$ cat src/rtl/pn_arbiter.sv
// pn_arbiter: round-robin owner of one shared Polish Notation core.
// Grants one requester at a time, forwards its token burst to the core
// through one register stage, tags core results with the owner ID and
// closes each transaction with a res_done pulse carrying count and error.
module pn_arbiter #(
   parameter int unsigned N       = 4,
   parameter int unsigned ID_W    = 2,
   parameter int unsigned MAX_TOK = 12,
   parameter int unsigned TIMEOUT = 64
) (
   input  logic                   clk,
   input  logic                   rst,
   input  logic [N-1:0]           req,
   input  logic [2*N-1:0]         req_mode,
   input  logic [N-1:0]           req_operator,
   input  logic [3*N-1:0]         req_in,
   input  logic [N-1:0]           req_in_valid,
   output logic [N-1:0]           grant,
   output logic [1:0]             core_mode,
   output logic                   core_operator,
   output logic [2:0]             core_in,
   output logic                   core_in_valid,
   input  logic                   core_out_valid,
   input  logic signed [31:0]     core_out,
   output logic                   res_valid,
   output logic signed [31:0]     res_data,
   output logic [ID_W-1:0]        res_id,
   output logic                   res_done,
   output logic                   res_err,
   output logic [2:0]             res_cnt
);

   localparam int unsigned TOK_W = $clog2(MAX_TOK + 1);
   localparam int unsigned WD_W  = $clog2(TIMEOUT);

   typedef enum logic [1:0] {S_IDLE, S_SEND, S_WAIT, S_DONE} state_t;

   state_t            state;
   logic [ID_W-1:0]   last;
   logic [ID_W-1:0]   owner;
   logic [ID_W-1:0]   pick;
   logic [ID_W-1:0]   cand;
   logic              found;
   logic [N-1:0]      pick_hot;
   logic [TOK_W-1:0]  tok_cnt;
   logic [WD_W-1:0]   wd;
   logic [2:0]        res_count;
   logic              err;
   logic [1:0]        sel_mode;
   logic              sel_op;
   logic [2:0]        sel_in;
   logic              sel_valid;
   logic              wd_expired;

   // Round-robin search: first requesting channel after the previous owner
   always_comb begin
      found    = 1'b0;
      pick     = '0;
      cand     = '0;
      pick_hot = '0;
      for (int unsigned i = 1; i <= N; i++) begin
         cand = ID_W'((32'(last) + i) % N);
         if (!found && req[cand]) begin
            found = 1'b1;
            pick  = cand;
         end
      end
      for (int unsigned i = 0; i < N; i++) begin
         pick_hot[i] = (pick == ID_W'(i));
      end
   end

   // Token-side mux selecting the current owner's channel
   always_comb begin
      sel_mode  = '0;
      sel_op    = 1'b0;
      sel_in    = '0;
      sel_valid = 1'b0;
      for (int unsigned i = 0; i < N; i++) begin
         if (owner == ID_W'(i)) begin
            sel_mode  = req_mode[2*i +: 2];
            sel_op    = req_operator[i];
            sel_in    = req_in[3*i +: 3];
            sel_valid = req_in_valid[i];
         end
      end
   end

   assign wd_expired = (wd == WD_W'(TIMEOUT - 1));

   // Transaction FSM with all outputs registered
   always_ff @(posedge clk) begin
      if (rst) begin
         state         <= S_IDLE;
         last          <= ID_W'(N - 1);
         owner         <= '0;
         grant         <= '0;
         core_mode     <= '0;
         core_operator <= 1'b0;
         core_in       <= '0;
         core_in_valid <= 1'b0;
         res_valid     <= 1'b0;
         res_data      <= '0;
         res_id        <= '0;
         res_done      <= 1'b0;
         res_err       <= 1'b0;
         res_cnt       <= '0;
         tok_cnt       <= '0;
         wd            <= '0;
         res_count     <= '0;
         err           <= 1'b0;
      end else begin
         res_valid     <= 1'b0;
         res_done      <= 1'b0;
         core_in_valid <= 1'b0;
         case (state)
            S_IDLE: begin
               if (found) begin
                  grant <= pick_hot;
                  owner <= pick;
                  wd    <= '0;
                  state <= S_SEND;
               end
            end
            S_SEND: begin
               core_mode     <= sel_mode;
               core_operator <= sel_op;
               core_in       <= sel_in;
               wd            <= wd + WD_W'(1);
               if (sel_valid) begin
                  if (tok_cnt == TOK_W'(MAX_TOK)) begin
                     err <= 1'b1;
                  end else begin
                     tok_cnt       <= tok_cnt + TOK_W'(1);
                     core_in_valid <= 1'b1;
                  end
               end else if (tok_cnt != '0) begin
                  grant <= '0;
                  wd    <= '0;
                  state <= S_WAIT;
               end else if (wd_expired) begin
                  grant    <= '0;
                  res_done <= 1'b1;
                  res_id   <= owner;
                  res_cnt  <= res_count;
                  res_err  <= 1'b1;
                  state    <= S_DONE;
               end
            end
            S_WAIT: begin
               wd <= wd + WD_W'(1);
               if (core_out_valid) begin
                  res_valid <= 1'b1;
                  res_data  <= core_out;
                  res_id    <= owner;
                  if (res_count != 3'd4) res_count <= res_count + 3'd1;
               end else if (res_count != '0 || wd_expired) begin
                  res_done <= 1'b1;
                  res_id   <= owner;
                  res_cnt  <= res_count;
                  res_err  <= err | (res_count == '0);
                  state    <= S_DONE;
               end
            end
            S_DONE: begin
               last      <= owner;
               tok_cnt   <= '0;
               wd        <= '0;
               res_count <= '0;
               err       <= 1'b0;
               res_cnt   <= '0;
               res_err   <= 1'b0;
               state     <= S_IDLE;
            end
            default: state <= S_IDLE;
         endcase
      end
   end

endmodule

$ cat config.mk
export PLATFORM = ihp-sg13g2
export DESIGN_NAME = pn_arbiter
export DESIGN_NICKNAME = d
export VERILOG_FILES = /design/src/rtl/pn_arbiter.sv
export SDC_FILE = /design/constraint.sdc
export NUM_CORES = 1
export LEC_CHECK = 0
export ABC_CLOCK_PERIOD_IN_PS = 1100
export BUFFER_PORTS_ARGS = -buffer_cell sg13g2_buf_4
export CAP_MARGIN = 15
export CORE_AREA = 25 25 149 152
export DETAILED_ROUTE_END_ITERATION = 8
export DIE_AREA = 0 0 174 177
export MAX_ROUTING_LAYER = Metal4
export PLACE_DENSITY = 0.82
export SYNTH_ARGS = -nofsm -noshare
export SYNTH_HDL_FRONTEND = slang
export SYNTH_SLANG_ARGS = --single-unit
$ cat constraint.sdc
create_clock -name clk -period 1.1 [get_ports clk]
set_input_delay 0.22 -clock clk [delete_from_list [all_inputs] [get_ports clk]]
set_output_delay 0.22 -clock clk [all_outputs]
set_load 0.01 [all_outputs]
==> out/metrics.yaml, run 1 <==
p_leak_nw: 413
cts_buffers: 17
clockBufferDepth: 2
finalHoldViolations: 0
vdd_drop_max_mv: 10.5
status: "complete, but fails checks"
drv_fanout: 1
tap-cell-count: 0
synth-seq-cells: 71
fin_nets: 729
rr_worst_depth: 6
timing.fmax_mhz: 874
grt_pass1_vias: 3662
worstMarginPinSlew_ns: 0.364
synthDistinctLibCells: 36
hold_buffers: 0
cts-root-buf: "buf_4"
hp-class: "input pin to flip-flop"
crit_path_max_fanout: 4
fp-row-count: 33
relSlewSlack_pct: 85.5
violations: "fanout limit, setup timing"
swShare_pct: 18.5
cp.required_ns: 1.31
ant_nets: 0
grt.total_usage_pct: 10.2
initial_core_util_pct: 43.8
min_period_over_period_pct: 104
yosys-top-cells-area: "dfrbpq_1, nand2_1, a21oi_1"
syn_inst: 400
via_per_inst: 5.43
power_frac_comb_pct: 13.6
area_growth_pct: 47.5
clkTransAtPathRegs_ns: 0.03
yosysTopAreaCell: "dfrbpq_1"
first_iter_violations: 164
ys_seq_area_share_pct: 51.6
syn-cell-area_um2: 6740
seqPwrFrac_pct: 57.3
remaining_drc_errors: 0
dp.final_hpwl_mm: 13.6
setup_violations: 21
rsz0062_at_grt: "true"
cts_tree: "built"
cp.arrival_ns: 1.36
layout-drive-gt1-share_pct: 28.3
drt_first_pass_iters: 4
die_area_um2: 30800
core_area_um2: 15400
via_count: 3630
slew_violations: 0
h-tree-depth: 4
die_h_um: 177
syn_avg_cell_area_um2: 16.8
io_pins: 118
power.switching_mw: 1.18
die_x_um: 174
worstSetupPathType: "flip-flop to flip-flop"
p_int_mw: 5.19
clkPwrFrac_pct: 29.1
hold_ws_ns: 0.0582
gp_congestion: 0.713
port_buffers: 117
crit_path_start_kind: "flip-flop"
yosys_warnings: 1
antenna_found_initial: 0
clk_latency_ns: 0.33
drt-wirelength-per-cell_um: 25.3
p_per_area_nw_per_um2: 640
clock_skew_ns: 0.00424
fin_crit_ns: 1.14
maxCapViolations: 0
cp-end-kind: "flip-flop"
synth_top_cell_area_share_pct: 51.6
setup_tns_ns: -0.372
min_path_cells: 3
setup_ws_ns: -0.0445
cts.sinks: 71
grt_max_degree: 17
grt-ovfl-total: 0
wl_mm: 16.9
antenna_cells: 0
grt_pass1_wl_mm: 25.5
[worst max-delay path: stages, from the launching register on]
cell and delay (ns):
dfrbpq_2 0.20, mux4_1 0.30, o21ai_1 0.12, and2_2 0.15, buf_8 0.08, o21ai_1 0.06, a21o_1 0.12
[power by group through the flow]
stage,Clock (mW),Sequential [mW],Combinational (mW)
after detailed placement,0,3.68,0.747
after global routing,2.00,3.65,0.939
after global placement,0,3.67,0.729
final,1.85,3.65,0.865
after CTS,1.89,3.64,0.764
after floorplan,0,3.68,0.419
[cell type report]
cell class,instances,area [um^2]
clock buffer,17,392
sequential,71,3490
inverter,11,78.0
clock inverter,9,49.0
tie,71,515
fill,767,5450
timing repair buffer,197,2420
multi-input combinational,293,2990
[metal layers]
metal / wire length, um / global-route usage, % / vias up
Metal5: 0 / - / -
Metal4: 624 / 0.116 / 0
Metal3: 6600 / 10.1 / 113
Metal2: 9670 / 20.3 / 1617
Metal1: - / - / 1900
[placed cells by master (no fill, tap or decap), types with 4 or more instances in the layout]
cell / netlist / layout
a21oi_1: 55 / 50
dfrbpq_2: 0 / 5
buf_1: 12 / 55
nor2b_1: 20 / 18
nand2b_1: 4 / 4
nor4_1: 8 / 7
buf_8: 4 / 21
buf_2: 7 / 15
mux2_1: 10 / 10
a21oi_2: 0 / 5
tiehi: 1 / 71
and2_1: 11 / 9
o21ai_1: 25 / 25
buf_4: 1 / 123
nor2_1: 13 / 13
dfrbpq_1: 71 / 66
mux4_1: 7 / 7
a21o_1: 9 / 9
nor3_2: 2 / 5
inv_1: 9 / 18
nand2_1: 94 / 92
nand3_1: 6 / 6
[path summary, 6_finish.rpt]
check                                 start           to  slack [ns]
worst max-delay path               owner[1]        wd[3]       -0.04
worst min-delay path            core_out[0]  res_data[0]        0.06
worst max register to register     owner[1]        wd[3]       -0.04
worst min register to register          err          err        0.29
[state kept, by name, indices dropped and copies added (netlist names), 2 cells and up]
name	flops
core_in	3
core_mode	2
grant	4
last	2
owner	2
res_cnt	3
res_count	3
res_data	32
res_id	2
state	2
tok_cnt	4
wd	6
[timing repair]
| action | 4_1_cts | 5_1_grt |
|---|---|---|
| endpoints found under the setup margin | 20 | 56 |
| gates cloned | 0 | 0 |
| pin swaps | 6 | 12 |
| gates resized for setup | 9 | 35 |
| setup buffers | 6 | 7 |
[cells by family (layout without fill, tap and decap cells)]
logic type	count (synthesis)	after routing	share of synthesized area [%]
compound gates	94	94	13.4
simple gates	181	181	23.0
buf+inv	35	234	5.01
xor+xnor	1	1	0.215
mux	17	17	6.65
other cells	1	71	0.108
flops	71	71	51.6
[metrics by stage]
| stage | cells | worst slack, ns | util (%) | cell area, um^2 | total power, mW |
|---|---|---|---|---|---|
| after floorplan | 470 | -0.0210 | - | 7250 | 4.10 |
| after global placement | 631 | -0.0353 | 59.8 | 9200 | 4.40 |
| after detailed placement | 631 | -0.144 | 59.8 | 9200 | 4.42 |
| after CTS | 663 | -0.0230 | 63.1 | 9710 | 6.30 |
| after global routing | 669 | -0.110 | 64.6 | 9940 | 6.59 |
| final | 669 | -0.0445 | 64.6 | 9940 | 6.36 |
[synthesized netlist by cell type (all sizes together)]
library cell,number
nand2,95
dfrbpq,71
a21oi,55
o21ai,25
buf,24
nor2b,20
nor2,13
and2,11
inv,11
a21o,10
mux2,10
nor4,10
nor3,8
mux4,7
nand3,6
and4,4
nand2b,4
nand4,3
or2,3
a221oi,2
a22oi,2
or3,2
and3,1
nand3b,1
tiehi,1
xnor2,1
No activity file was read; power rests on OpenSTA's default activity.
==> inputs of run 2 (changes only) <==
MAX_ROUTING_LAYER = not set   (was Metal4)
==> out/metrics.yaml, run 2 (synthesized netlist as in run 1, its figures left out) <==
status: "complete, but fails checks"
violations: "fanout limit, setup timing"
relSlewSlack_pct: 84.8
vdd_drop_max_mv: 10.4
cts.sinks: 71
tap-cell-count: 0
clockBufferDepth: 2
drt-wirelength-per-cell_um: 25.3
drv_fanout: 1
port_buffers: 117
holdCritStartpoint: "core_out[12]"
hp-class: "input pin to flip-flop"
n_fill_cell: 773
grt_max_degree: 17
die_h_um: 177
cp-end-kind: "flip-flop"
rsz0062_at_grt: "true"
mostFrequentLayoutCells: "buf_4, nand2_1, tiehi"
final_area_um2: 9910
antenna_cells: 0
largest_reg_flops: 32
reg2reg_from: "owner[1]"
max_stage_delay_ns: 0.30
h-tree-depth: 4
cp.arrival_ns: 1.38
p_int_mw: 5.17
swShare_pct: 18.6
final_common_cell: "buf_4"
crit_family: "compound AO/OA/AOI/OAI gates"
drt_first_pass_iters: 4
cts_buffers: 17
clock_skew_ns: 0.00518
crit_path_start_kind: "flip-flop"
setup_tns_ns: -0.601
fp-row-count: 33
critPathBufInv: 1
clkTransAtPathRegs_ns: 0.03
clkPwrFrac_pct: 29.3
grt_pass1_wl_mm: 25.4
power_frac_comb_pct: 13.3
die_area_um2: 30800
critPathLaunch: "owner[1]"
seqPwrFrac_pct: 57.4
p_per_area_nw_per_um2: 641
ant_nets: 0
die_x_um: 174
setup_ws_ns: -0.0613
io_pins: 118
fin_crit_ns: 1.16
grt-ovfl-total: 0
p_total_mw: 6.35
route.metal4.wl_um: 511
clk_latency_ns: 0.33
fin_util_pct: 64.4
fin_nets: 730
worstMarginPinSlew_ns: 0.382
p_leak_nw: 413
grt_pass1_vias: 3643
hold_ws_ns: 0.0559
initial_core_util_pct: 43.8
layout-drive-gt1-share_pct: 27.9
placed_cell_area_um2: 9200
reg_top3: "res_data x32, wd x6"
remaining_drc_errors: 0
gp_congestion: 0.571
wl_metal2_mm: 9.74
slew_violations: 0
timing.fmax_mhz: 861
antenna_found_initial: 0
core_area_um2: 15400
setup_violations: 20
power.switching_mw: 1.18
cp.required_ns: 1.32
via_per_inst: 5.48
maxCapViolations: 0
cts-root-buf: "buf_4"
cts_tree: "built"
grt.total_usage_pct: 7.31
worstSetupPathType: "flip-flop to flip-flop"
dp.final_hpwl_mm: 13.6
metal3_length_mm: 6.72
wl_mm: 17.0
via_count: 3669
crit_top_cell: "o21ai_1"
timing.critical_path.cells: "mux4_1, o21ai_1, and2_1, buf_4, o21ai_1, a21o_1"
min_period_over_period_pct: 106
critPathSlowestCell: "mux4_1"
first_iter_violations: 167
finalHoldViolations: 0
area_growth_pct: 47.0
regMostFlops: "res_data"
crit_path_max_fanout: 7
run 2: path summary, 6_finish.rpt:
kind	slack, ns	cells past startpoint	end
worst min register to register	0.29	2	err
worst max-delay path	-0.06	6	wd[4]
worst max register to register	-0.06	6	wd[4]
worst min-delay path	0.06	3	res_data[12]
run 2: repair_timing:
action / 4_1_cts / 5_1_grt
pin swaps: 6 / 11
setup endpoints to repair: 20 / 60
resized for setup: 9 / 32
cloned: 0 / 0
hold buffers: 0 / 0
setup buffers: 6 / 8
run 2: power by group through the flow:
stage / clock [mW] / combinational [mW] / sequential, mW
floorplan: 0 / 0.419 / 3.68
global placement: 0 / 0.729 / 3.67
detailed placement: 0 / 0.747 / 3.68
CTS: 1.89 / 0.764 / 3.64
global route: 2.00 / 0.915 / 3.65
finish: 1.86 / 0.842 / 3.65
run 2: final cells by class:
type,count,area (um^2),share of cell area [%]
clock buffer,17,392,3.96
inverter,11,78.0,0.787
sequential,71,3490,35.2
multi-input combinational,293,2980,30.1
tie,71,515,5.20
timing repair buffer,198,2400,24.2
clock inverter,9,49.0,0.494
run 2: layer usage:
| layer | global-route usage [%] | up-vias | share of wire (%) |
|---|---|---|---|
| Metal2 | 20.3 | 1683 | 57 |
| Metal4 | 0.0873 | 0 | 3.0 |
| Metal1 | - | 1903 | - |
| Metal3 | 10.1 | 83 | 40 |
| Metal5 | 0 | - | 0 |
run 2: tightest hold or removal path, cell delays in order:
cell and delay (ns):
buf_4 0.06, nand2_1 0.03, a21oi_1 0.05
run 2: stage by stage:
step,instances,setup WS (ns)
finish,670,-0.0613
global route,670,-0.121
CTS,663,-0.0230
detailed placement,631,-0.144
global placement,631,-0.0353
floorplan,470,-0.0210
==> inputs of run 3 (changes only) <==
==> constraint.sdc (replaced) <==
create_clock -name clk -period 1.1 [get_ports clk]
set_input_delay 0.11 -clock clk [delete_from_list [all_inputs] [get_ports clk]]
set_output_delay 0.11 -clock clk [all_outputs]
set_load 0.01 [all_outputs]
==> out/metrics.yaml, run 3 (synthesized netlist as in run 1, its figures left out) <==
status: "complete, but fails checks"
violations: "fanout limit, setup timing"
relSlewSlack_pct: 90.5
crit_path_start_kind: "flip-flop"
p_leak_nw: 397
min_to: "core_mode[1]"
via_per_inst: 5.28
multi_input_area_um2: 2990
placed_cell_area_um2: 9240
clock_skew_ns: 0.00310
reg2reg_from: "owner[1]"
setup_violations: 14
antenna_cells: 0
metal3_length_mm: 6.44
n_fill_cell: 715
timing.fmax_mhz: 870
worstMarginPinSlew_ns: 0.238
drt_first_pass_iters: 4
remaining_drc_errors: 0
slew_violations: 0
placedCellCount: 632
rrSetupSlack_ns: -0.05
finalHoldViolations: 0
mostFrequentLayoutCells: "buf_4, nand2_1, tiehi"
die_h_um: 177
grt_pass1_wl_mm: 26.2
area_growth_pct: 55.4
first_iter_violations: 167
final_common_cell: "buf_4"
die_area_um2: 30800
fin_nets: 761
fin_crit_ns: 1.15
cts_buffers: 17
via_count: 3703
rr_endpoint: "res_cnt[1]"
layout-drive-gt1-share_pct: 26.7
core_area_um2: 15400
wl_metal2_mm: 9.94
worstSetupPathType: "flip-flop to flip-flop"
final_area_um2: 10500
drt-wirelength-per-cell_um: 24.2
min_path_cells: 4
antenna_found_initial: 0
rr_worst_depth: 6
grt.total_usage_pct: 7.54
cp-end-kind: "flip-flop"
drv_fanout: 1
wl_mm: 16.9
grt-ovfl-total: 0
port_buffers: 117
initial_core_util_pct: 43.8
rsz0062_at_grt: "true"
cp.required_ns: 1.31
grt_pass1_vias: 3781
hp-class: "input pin to flip-flop"
fp-row-count: 33
clockBufferDepth: 2
tap-cell-count: 0
cp.arrival_ns: 1.36
crit_path_max_fanout: 4
cts.sinks: 71
grt_max_degree: 17
setup_ws_ns: -0.0499
gp_congestion: 0.574
critPathLaunch: "owner[1]"
maxCapViolations: 0
regMostFlops: "res_data"
largest_reg_flops: 32
instances_no_fill: 701
cts_tree: "built"
vdd_drop_max_mv: 8.58
ant_nets: 0
regArea_um2: 3490
setup_tns_ns: -0.421
clkTransAtPathRegs_ns: 0.03
io_pins: 118
h-tree-depth: 4
min_period_over_period_pct: 105
reg_top3: "res_data x32, wd x6"
top_layer: "Metal4"
holdCritStartpoint: "req_mode[1]"
die_x_um: 174
cts-root-buf: "buf_4"
route.metal4.wl_um: 556
clk_latency_ns: 0.33
dp.final_hpwl_mm: 13.3
p_per_area_nw_per_um2: 613
[run 3: where the power goes]
group / switching, mW / internal (mW) / total [mW]
Clock: 0.719 / 1.12 / 1.84
Sequential: 0.0422 / 3.61 / 3.65
Combinational: 0.411 / 0.523 / 0.933
Total: 1.17 / 5.25 / 6.42
[run 3: routing by layer]
layer	GRT usage (%)	vias to the layer above
Metal3	10.2	81
Metal2	21.2	1659
Metal1	-	1963
Metal5	0	-
Metal4	0.0873	0
[run 3: worst max path at each step]
stage / end / slack (ns)
CTS: wd[1] / -0.008
global route: res_id[0] / -0.08
finish: res_cnt[1] / -0.05
floorplan: res_cnt[0] / -0.02
global placement: res_id[0] / -0.01
detailed placement: wd[1] / -0.04
[run 3: area by class of cell]
class,instances,area share [%]
inverters,11,0.745
flip-flops and latches,71,33.3
clock inverters,9,0.468
tie cells,71,4.92
multi-input cells,293,28.6
clock buffers,17,3.74
repair buffers,229,28.2
[run 3: worst max-delay path, cell delays in order (launching register included)]
cell and delay [ns]:
dfrbpq_2 0.21, buf_1 0.09, mux2_1 0.17, nor3_2 0.11, o21ai_1 0.12, a21o_2 0.19
mux2_1 0.14
[run 3: repair_timing]
item	4_1_cts	5_1_grt
hold endpoints to repair	33	1
gates cloned	0	0
pin swaps	4	17
hold buffers	33	1
gates resized for setup	12	25
setup buffers	3	6
endpoints found under the setup margin	22	41
[run 3: stage by stage]
step | hold slack [ns] | utilization, % | power [mW] | setup slack (ns)
floorplan | 0.216 | - | 4.10 | -0.0210
global placement | 0.274 | 60.0 | 4.41 | -0.0134
detailed placement | 0.276 | 60.0 | 4.43 | -0.0427
CTS | 0.00247 | 66.9 | 6.38 | -0.00765
global route | 0.130 | 68.1 | 6.65 | -0.0847
finish | 0.145 | 68.1 | 6.42 | -0.0499
